### config.mk
export PLATFORM = asap7
export DESIGN_NAME = gray_position_decoder
export DESIGN_NICKNAME = d
export VERILOG_FILES = /design/src/rtl/gray_position_decoder.sv
export SDC_FILE = /design/constraint.sdc
export NUM_CORES = 1
export LEC_CHECK = 0
export BUFFER_PORTS_ARGS = -buffer_cell BUFx4_ASAP7_75t_R
export CAP_MARGIN = 20
export CELL_PAD_IN_SITES_DETAIL_PLACEMENT = 0
export CELL_PAD_IN_SITES_GLOBAL_PLACEMENT = 1
export CORE_ASPECT_RATIO = 0.9
export CORE_MARGIN = 0.75
export CORE_UTILIZATION = 41
export CORNER = BC
export DETAILED_ROUTE_END_ITERATION = 7
export PLACE_DENSITY_LB_ADDON = 0.1
export SYNTH_ARGS = -nofsm -noshare
export SYNTH_HDL_FRONTEND = slang
export SYNTH_SLANG_ARGS = --single-unit
### constraint.sdc
# times in ps, capacitances in fF
create_clock -name clk -period 430 [get_ports clk]
set_input_delay 64.5 -clock clk [delete_from_list [all_inputs] [get_ports clk]]
set_output_delay 64.5 -clock clk [all_outputs]
set_load 1 [all_outputs]
### src/rtl/gray_position_decoder.sv
// -----------------------------------------------------------------------------
// gray_position_decoder
//
// Receives a Gray-coded position word (encoder wheel / position sensor) that is
// asynchronous to clk. It synchronizes the word and converts it to binary. It
// classifies every change of the decoded position as a single step up, a single
// step down, or an illegal jump, and keeps a wrapping position counter.
//
// Ports:
//   clk         in   1      system clock, rising edge
//   rst_n       in   1      asynchronous active-low reset
//   gray        in   WIDTH  Gray-coded position, asynchronous to clk
//   clr         in   1      synchronous clear of count and err_sticky
//   bin         out  WIDTH  registered binary of the synchronized gray word
//   valid       out  1      high once the first post-reset sample is decoded
//   step_up     out  1      one-cycle pulse, position moved +1 (mod 2^WIDTH)
//   step_dn     out  1      one-cycle pulse, position moved -1 (mod 2^WIDTH)
//   err         out  1      one-cycle pulse, jump other than 0/+1/-1
//   err_sticky  out  1      set by err, held until clr or reset
//   count       out  CNT_W  running position count, wraps both ways
//
// Latency: a gray change captured into s1 at edge n is on bin at edge n+2.
// The step/err pulses are registered on the same edge as bin.
// -----------------------------------------------------------------------------
module gray_position_decoder #(
  parameter int WIDTH = 4,
  parameter int CNT_W = 8
) (
  input  logic             clk,
  input  logic             rst_n,
  input  logic [WIDTH-1:0] gray,
  input  logic             clr,
  output logic [WIDTH-1:0] bin,
  output logic             valid,
  output logic             step_up,
  output logic             step_dn,
  output logic             err,
  output logic             err_sticky,
  output logic [CNT_W-1:0] count
);

  localparam logic [WIDTH-1:0] POS_ONE = WIDTH'(1);
  localparam logic [CNT_W-1:0] CNT_ONE = CNT_W'(1);

  typedef enum logic {
    INIT  = 1'b0,
    TRACK = 1'b1
  } state_t;

  typedef enum logic [1:0] {
    MOV_NONE = 2'd0,
    MOV_UP   = 2'd1,
    MOV_DN   = 2'd2,
    MOV_ERR  = 2'd3
  } move_t;

  state_t           state;
  state_t           state_nxt;
  logic [WIDTH-1:0] s1;
  logic [WIDTH-1:0] s2;
  logic [WIDTH-1:0] nb;
  move_t            move;
  logic             up_nxt;
  logic             dn_nxt;
  logic             err_nxt;
  logic             sticky_nxt;
  logic [CNT_W-1:0] count_nxt;

  // Gray to binary: each binary bit is the XOR of all Gray bits at or above it.
  function automatic logic [WIDTH-1:0] gray_to_bin(input logic [WIDTH-1:0] g);
    logic [WIDTH-1:0] b;
    b = '0;
    b[WIDTH-1] = g[WIDTH-1];
    for (int i = WIDTH - 2; i >= 0; i--) begin
      b[i] = b[i+1] ^ g[i];
    end
    return b;
  endfunction

  // The modular difference classifies the move. -1 mod 2^WIDTH is all ones,
  // so the wrap 0 -> max counts as a step down, and the wrap max -> 0 as a
  // step up.
  function automatic move_t classify(input logic [WIDTH-1:0] cur,
                                     input logic [WIDTH-1:0] prev);
    logic [WIDTH-1:0] d;
    move_t            m;
    d = cur - prev;
    if (d == '0) begin
      m = MOV_NONE;
    end else if (d == POS_ONE) begin
      m = MOV_UP;
    end else if (d == '1) begin
      m = MOV_DN;
    end else begin
      m = MOV_ERR;
    end
    return m;
  endfunction

  // Synchronizer: two flops on the asynchronous Gray bus. With Gray coding,
  // only one bit changes per legal step, so a sample caught mid-transition
  // resolves to either the old position or the new position.
  always_ff @(posedge clk or negedge rst_n) begin
    if (!rst_n) begin
      s1 <= '0;
      s2 <= '0;
    end else begin
      s1 <= gray;
      s2 <= s1;
    end
  end

  assign nb = gray_to_bin(s2);

  // FSM state register
  always_ff @(posedge clk or negedge rst_n) begin
    if (!rst_n) begin
      state <= INIT;
    end else begin
      state <= state_nxt;
    end
  end

  // Next state, move classification and next output values. In INIT, bin has
  // no meaningful previous value yet, so no move is reported on that edge.
  always_comb begin
    state_nxt  = state;
    move       = MOV_NONE;
    up_nxt     = 1'b0;
    dn_nxt     = 1'b0;
    err_nxt    = 1'b0;
    count_nxt  = count;
    sticky_nxt = err_sticky;

    case (state)
      INIT: begin
        state_nxt = TRACK;
      end
      TRACK: begin
        move = classify(nb, bin);
      end
      default: begin
        state_nxt = INIT;
      end
    endcase

    case (move)
      MOV_UP: begin
        up_nxt    = 1'b1;
        count_nxt = count + CNT_ONE;
      end
      MOV_DN: begin
        dn_nxt    = 1'b1;
        count_nxt = count - CNT_ONE;
      end
      MOV_ERR: begin
        err_nxt    = 1'b1;
        sticky_nxt = 1'b1;
      end
      default: begin
      end
    endcase

    // clr wins over a same-edge count update or err set. It does not
    // suppress the pulses.
    if (clr) begin
      count_nxt  = '0;
      sticky_nxt = 1'b0;
    end
  end

  // Output registers. bin is reloaded on every edge, in INIT and in TRACK.
  always_ff @(posedge clk or negedge rst_n) begin
    if (!rst_n) begin
      bin        <= '0;
      valid      <= 1'b0;
      step_up    <= 1'b0;
      step_dn    <= 1'b0;
      err        <= 1'b0;
      err_sticky <= 1'b0;
      count      <= '0;
    end else begin
      bin        <= nb;
      valid      <= 1'b1;
      step_up    <= up_nxt;
      step_dn    <= dn_nxt;
      err        <= err_nxt;
      err_sticky <= sticky_nxt;
      count      <= count_nxt;
    end
  end

endmodule

==> results.cfg, run 1 <==
[run_status]
status = complete, no violations

[route]
drc_errors = 0
viasPerCell = 5.77
avgRoutedWirePerCell_um = 1.37
drt_wl_total_um = 336
drt-pass1-iter-count = 2
ant_nets = 0
drtIter0Drc = 29
vias = 1413

[place]
placed_cells = 241
hpwl_um = 268
dp_slack_ps = 12.2
io_buffers = 23
place_congestion = 0.553

[global_route]
grt_pass1_wl_um = 581
grt-ovfl-total = 0
grt_max_degree = 26
grt_pass1_vias = 1369
track_usage_pct = 6.27

[timing]
finalClockSkew_ps = 4.04
slew_violations = 0
worst_slack_ps = 13.2
period_share_pct = 96.9
max_freq_mhz = 2400
period_minus_slack_ps = 417
worst_pin_slew_ps = 55.3
maxSlewHeadroom_pct = 82.7
grt_setup_unrepaired = no
final_hold_viol_count = 0
setup_tns_ps = 0
setup_viol = 0

[worst_setup_path]
crit_top_cell = XOR2x2
critPathKind = flip-flop to flip-flop
crit_path_end_kind = flip-flop
critical_path.max_stage_delay_ps = 49
crit_fanout = 7
crit_path_top_delay_cell = DFFASRHQNx1
worstPathCellList = XOR2x2 -> XOR2x1 -> XOR2x2 -> OR2x2 -> FAx1 -> XOR2x2 -> XNOR2x2 -> OR3x1 -> AOI21x1 -> AND3x4 -> OR2x6 -> FAx1 -> INVx1 -> AND3x1 -> AND4x2 -> OA21x2 -> OA21x2
cp-start-kind = flip-flop
critPathArrivalTime_ps = 442
critical_path_required_ps = 456

[synth]
ys_ff_latch = 25
ys_types = 29
synth_compound_area_share_pct = 16.7
syn_area_um2 = 20.7
synthXorXnorAreaFrac_pct = 6.26
yosysSeqAreaShare_pct = 45.7
synth_comb_area_leader = simple AND/OR/NAND/NOR gates
synth_fa_ha_area_share_pct = 1.97
synth-warning-count = 1
avgSynthCellArea_um2 = 0.146
synth-simple-area-share_pct = 21.4
synthCells = 142

[clocking]
cts_tree = built
cts_buffers = 3
clk_pin_slew_ps = 33
cts_sinks = 25
hold_buffers = 0
clockBufferDepth = 2
root_buffer = BUFx2
insertion_delay_ps = 38
htreeDepth = 1

[run]
cap_violations = 0

[floorplan]
std_cell_rows = 24
die_w_um = 8.99
io_pins = 24
fp.coreArea_um2 = 48.3
dieArea_um2 = 74.1
initial_core_util_pct = 42.9
die_y_um = 8.24

[layout]
final_common_cell = INVx1
diodes = 0
nFillCells = 263
layout.nets = 207
drive_gt1_share_pct = 37.6
finalNonFillerCells = 245
most-common-layout-cells = INVx1, TIEHIx1, DFFASRHQNx1
area_growth_pct = 26.8

[power]
p_total_mw = 0.250
p_leak_nw = 14.0
peakVddDrop_mv = 1.89
pwr_density_cell_mw_per_mm2 = 9500

[hold_path]
hold_path_class = primary input to flip-flop
state kept, by name (all words and copies together), names as in the netlist:
| register | count |
|---|---|
| valid | 1 |
| bin | 4 |
| count | 8 |
| err_sticky | 1 |
| s1 | 4 |
| s2 | 4 |
| step_up | 1 |
| err | 1 |
| step_dn | 1 |
kinds of logic after synthesis:
kind of cell	count (synthesis)
buf+inv	33
simple gates	41
flops	25
compound gates	32
other cells	1
fa+ha+maj	2
xor+xnor	8
cells in the mapped netlist:
cell         instances  area share, %
BUFx3                1           0.42
OA211x2              3            1.7
NOR3x1               7            5.4
OA21x2              20            9.9
XOR2x2               4            3.1
AND4x2               3            1.7
AND2x2               4            1.7
OR3x1                3            1.3
AOI21x1              3            1.7
OR2x2                2           0.84
OR4x1                2           0.99
AND5x1               3            1.7
XOR2x1               1           0.84
NAND3x1              1           0.77
AND3x1               8            3.4
BUFx6f               1           0.70
XNOR2x2              3            2.3
AO21x1               3            1.3
INVx1               31            6.5
OR5x1                1           0.56
TIEHIx1              1           0.21
NAND2x1              3            1.3
AND4x1               1           0.49
OAI21x1              2            1.1
OR3x2                1           0.49
AO31x2               1            1.1
NOR2x1               2           0.84
FAx1                 2            2.0
DFFASRHQNx1         25             46
final timing paths:
path,depth (start not counted),endpoint,slack [ps],from
min in group asynchronous,1,count[0],29,rst_n
setup reg to reg,17,count[6],13,s2[3]
hold reg to reg,1,s2[1],32,s1[1]
hold / removal,1,s1[3],26,gray[3]
max in group asynchronous,1,valid,386,rst_n
setup / recovery,17,count[6],13,s2[3]
what timing repair did:
| item | in CTS | in global routing |
|---|---|---|
| setup buffers | 0 | 0 |
| resized for setup | 0 | 1 |
| endpoints found under the setup margin | 0 | 1 |
through the flow:
| step | utilization, % | cell area [um^2] | hold slack (ps) |
|---|---|---|---|
| after floorplan | - | 22.0 | 30.8 |
| after global placement | 53.6 | 25.9 | 30.9 |
| after detailed placement | 53.6 | 25.9 | 31.1 |
| after CTS | 54.2 | 26.2 | 25.6 |
| after global routing | 54.4 | 26.3 | 22.7 |
| final | 54.4 | 26.3 | 26.1 |
power by group:
group	total, mW	leakage, nW	switching, mW	internal [mW]
Sequential	0.0913	2.79	0.0124	0.0789
Clock	0.0396	0.196	0.0283	0.0113
Combinational	0.119	11.0	0.0535	0.0651
worst max-delay path: cells and delay by family (launching register included):
| kind | cells | cell delay, ps |
|---|---|---|
| xor gates and xnor gates | 5 | 129 |
| DFF | 1 | 49 |
| and+or+nand+nor | 6 | 135 |
| AOI/OAI and AO/OA | 3 | 42 |
| buffers and inverters | 1 | 13 |
| adders and majority gates | 2 | 33 |
layer usage:
| layer | vias to the layer above | global-route usage, % | routed length [um] |
|---|---|---|---|
| M4 | 11 | 2.96 | 28 |
| M1 | 549 | - | - |
| M7 | - | 0 | 0 |
| M2 | 776 | 13.1 | 129 |
| M3 | 77 | 12.8 | 169 |
| M6 | 0 | 0 | 0 |
| M5 | 0 | 1.60 | 9 |
layout make-up:
type | count | area (um^2) | area share, %
multi-input combinational | 83 | 9.81 | 37.3
clock inverter | 1 | 0.0875 | 0.333
sequential | 25 | 9.48 | 36.1
tie | 26 | 1.14 | 4.33
timing repair buffer | 28 | 2.78 | 10.6
tap | 48 | 1.40 | 5.33
inverter | 31 | 1.36 | 5.16
clock buffer | 3 | 0.219 | 0.832
Note: power is estimated with default switching activity, not from simulation.
==> inputs of run 2 (changes only) <==
- CORE_ASPECT_RATIO: 0.9 -> 1.2
==> run 2 against run 1 <==
Critical path depth unchanged; first-iteration DRC count down 62%; clock power about the same; maximum frequency up 0.35%; wire length up 2.1%; hold slack better by 0.55 ps; utilization down 0.48 points; count of clock-buffer cells in the layout unchanged; critical endpoint unchanged; largest cell class unchanged; highest routed layer unchanged.
==> results.cfg, run 2 (same netlist as run 1, synthesis figures left out) <==
[run_status]
status = complete, no violations

[floorplan]
die_w_um = 7.99
io_pins = 24
std_cell_rows = 28
initial_core_util_pct = 42.3
fp.coreArea_um2 = 49.0
die_y_um = 9.29
dieArea_um2 = 74.2

[clocking]
clk_pin_slew_ps = 34
insertion_delay_ps = 37
clockBufferDepth = 2
cts_buffers = 3
root_buffer = BUFx2
cts_tree = built
cts_sinks = 25
htreeDepth = 1
hold_buffers = 0

[power]
p_total_mw = 0.250
p_leak_nw = 13.9
peakVddDrop_mv = 1.66
pwr_density_cell_mw_per_mm2 = 9460

[layout]
most-common-layout-cells = INVx1, TIEHIx1, DFFASRHQNx1
drive_gt1_share_pct = 37.2
diodes = 0
largest_reg_flops = 8
layout.nets = 206
final_common_cell = INVx1
largest_register = count
area_growth_pct = 27.5

[timing]
worst_pin_slew_ps = 58.3
slew_violations = 0
final_hold_viol_count = 0
setup_viol = 0
maxSlewHeadroom_pct = 81.8
fin_hold_ws_ps = 26.6
setup_tns_ps = 0
worst_slack_ps = 14.6
finalClockSkew_ps = 3.37
max_freq_mhz = 2410
period_share_pct = 96.6
period_minus_slack_ps = 415
grt_setup_unrepaired = no

[worst_setup_path]
crit_path_end_kind = flip-flop
worstPathCellList = XOR2x2 -> XOR2x1 -> XOR2x2 -> OR2x2 -> FAx1 -> XOR2x2 -> XNOR2x2 -> OR3x1 -> AOI21x1 -> AND3x4 -> OR2x6 -> FAx1 -> INVx1 -> AND3x1 -> AND4x2 -> OA21x2 -> OA21x2
cp-start-kind = flip-flop
crit_top_cell = XOR2x2
critical_path_required_ps = 456
critical_path.max_stage_delay_ps = 49
critical_path_buf_inv_count = 1
critPathArrivalTime_ps = 441
critPathKind = flip-flop to flip-flop
crit_family = simple AND/OR/NAND/NOR gates
crit_fanout = 7
crit_path_top_delay_cell = DFFASRHQNx1

[global_route]
grt_pass1_vias = 1385
grt-ovfl-total = 0
track_usage_pct = 6.06
grt_pass1_wl_um = 581
grt_max_degree = 26

[route]
drt-pass1-iter-count = 2
drtIter0Drc = 11
avgRoutedWirePerCell_um = 1.36
viasPerCell = 5.51
drt_wl_total_um = 343
vias = 1389
drc_errors = 0
ant_nets = 0

[place]
place_congestion = 0.510
hpwl_um = 270
dp_slack_ps = 7.65
io_buffers = 23

[hold_path]
hold_path_class = primary input to flip-flop

[run]
cap_violations = 0
-- run 2: cell types whose count changed in the layout (fill, tap and decap cells not counted), sizes merged --
cell	previous run	this run
BUF	31	30
-- run 2: per-stage QoR --
step | util, % | instance area (um^2) | cells
final | 53.9 | 26.4 | 252
after global routing | 53.9 | 26.4 | 252
after CTS | 53.6 | 26.2 | 251
after detailed placement | 52.9 | 25.9 | 247
after global placement | 52.9 | 25.9 | 247
after floorplan | - | 22.0 | 167
-- run 2: worst paths after layout --
kind / startpoint / end / slack, ps / cells past startpoint
worst max-delay path: s2[3] / count[6] / 15 / 17
worst min-delay path: gray[0] / s1[0] / 27 / 1
worst max register to register: s2[3] / count[6] / 15 / 17
worst min register to register: s1[0] / s2[0] / 32 / 1
max in group asynchronous: rst_n / s1[2] / 385 / 1
min in group asynchronous: rst_n / err_sticky / 29 / 1
-- run 2: timing repair --
item	CTS	global route
endpoints found under the setup margin	0	1
setup buffers	0	1
gates resized for setup	0	1
-- run 2: cell type report --
type / instances / area (um^2)
Sequential cell: 25 / 9.48
Tie cell: 26 / 1.14
Inverter: 31 / 1.36
Clock inverter: 1 / 0.0875
Tap cell: 56 / 1.63
Fill cell: 271 / 22.6
Clock buffer: 3 / 0.219
Multi-Input combinational cell: 83 / 9.81
Timing Repair Buffer: 27 / 2.70
-- run 2: worst register-to-register path: cells and delay by family, from the launching register on --
kind            cells  stage delay (ps)
buf+inv             1               13
flops               1               49
xor+xnor            5              130
compound gates      3               43
fa+ha+maj           2               33
simple gates        6              136
-- run 2: routing by layer --
metal	up-vias	global-route usage [%]	routed length (um)
M6	0	0	0
M3	44	13.0	176
M7	-	0	0
M5	0	2.21	13
M2	783	12.1	131
M1	549	-	-
M4	13	2.08	21
-- run 2: power breakdown --
group	switching (mW)	total (mW)	internal, mW
Sequential	0.0127	0.0915	0.0789
Combinational	0.0536	0.119	0.0649
Clock	0.0286	0.0398	0.0113
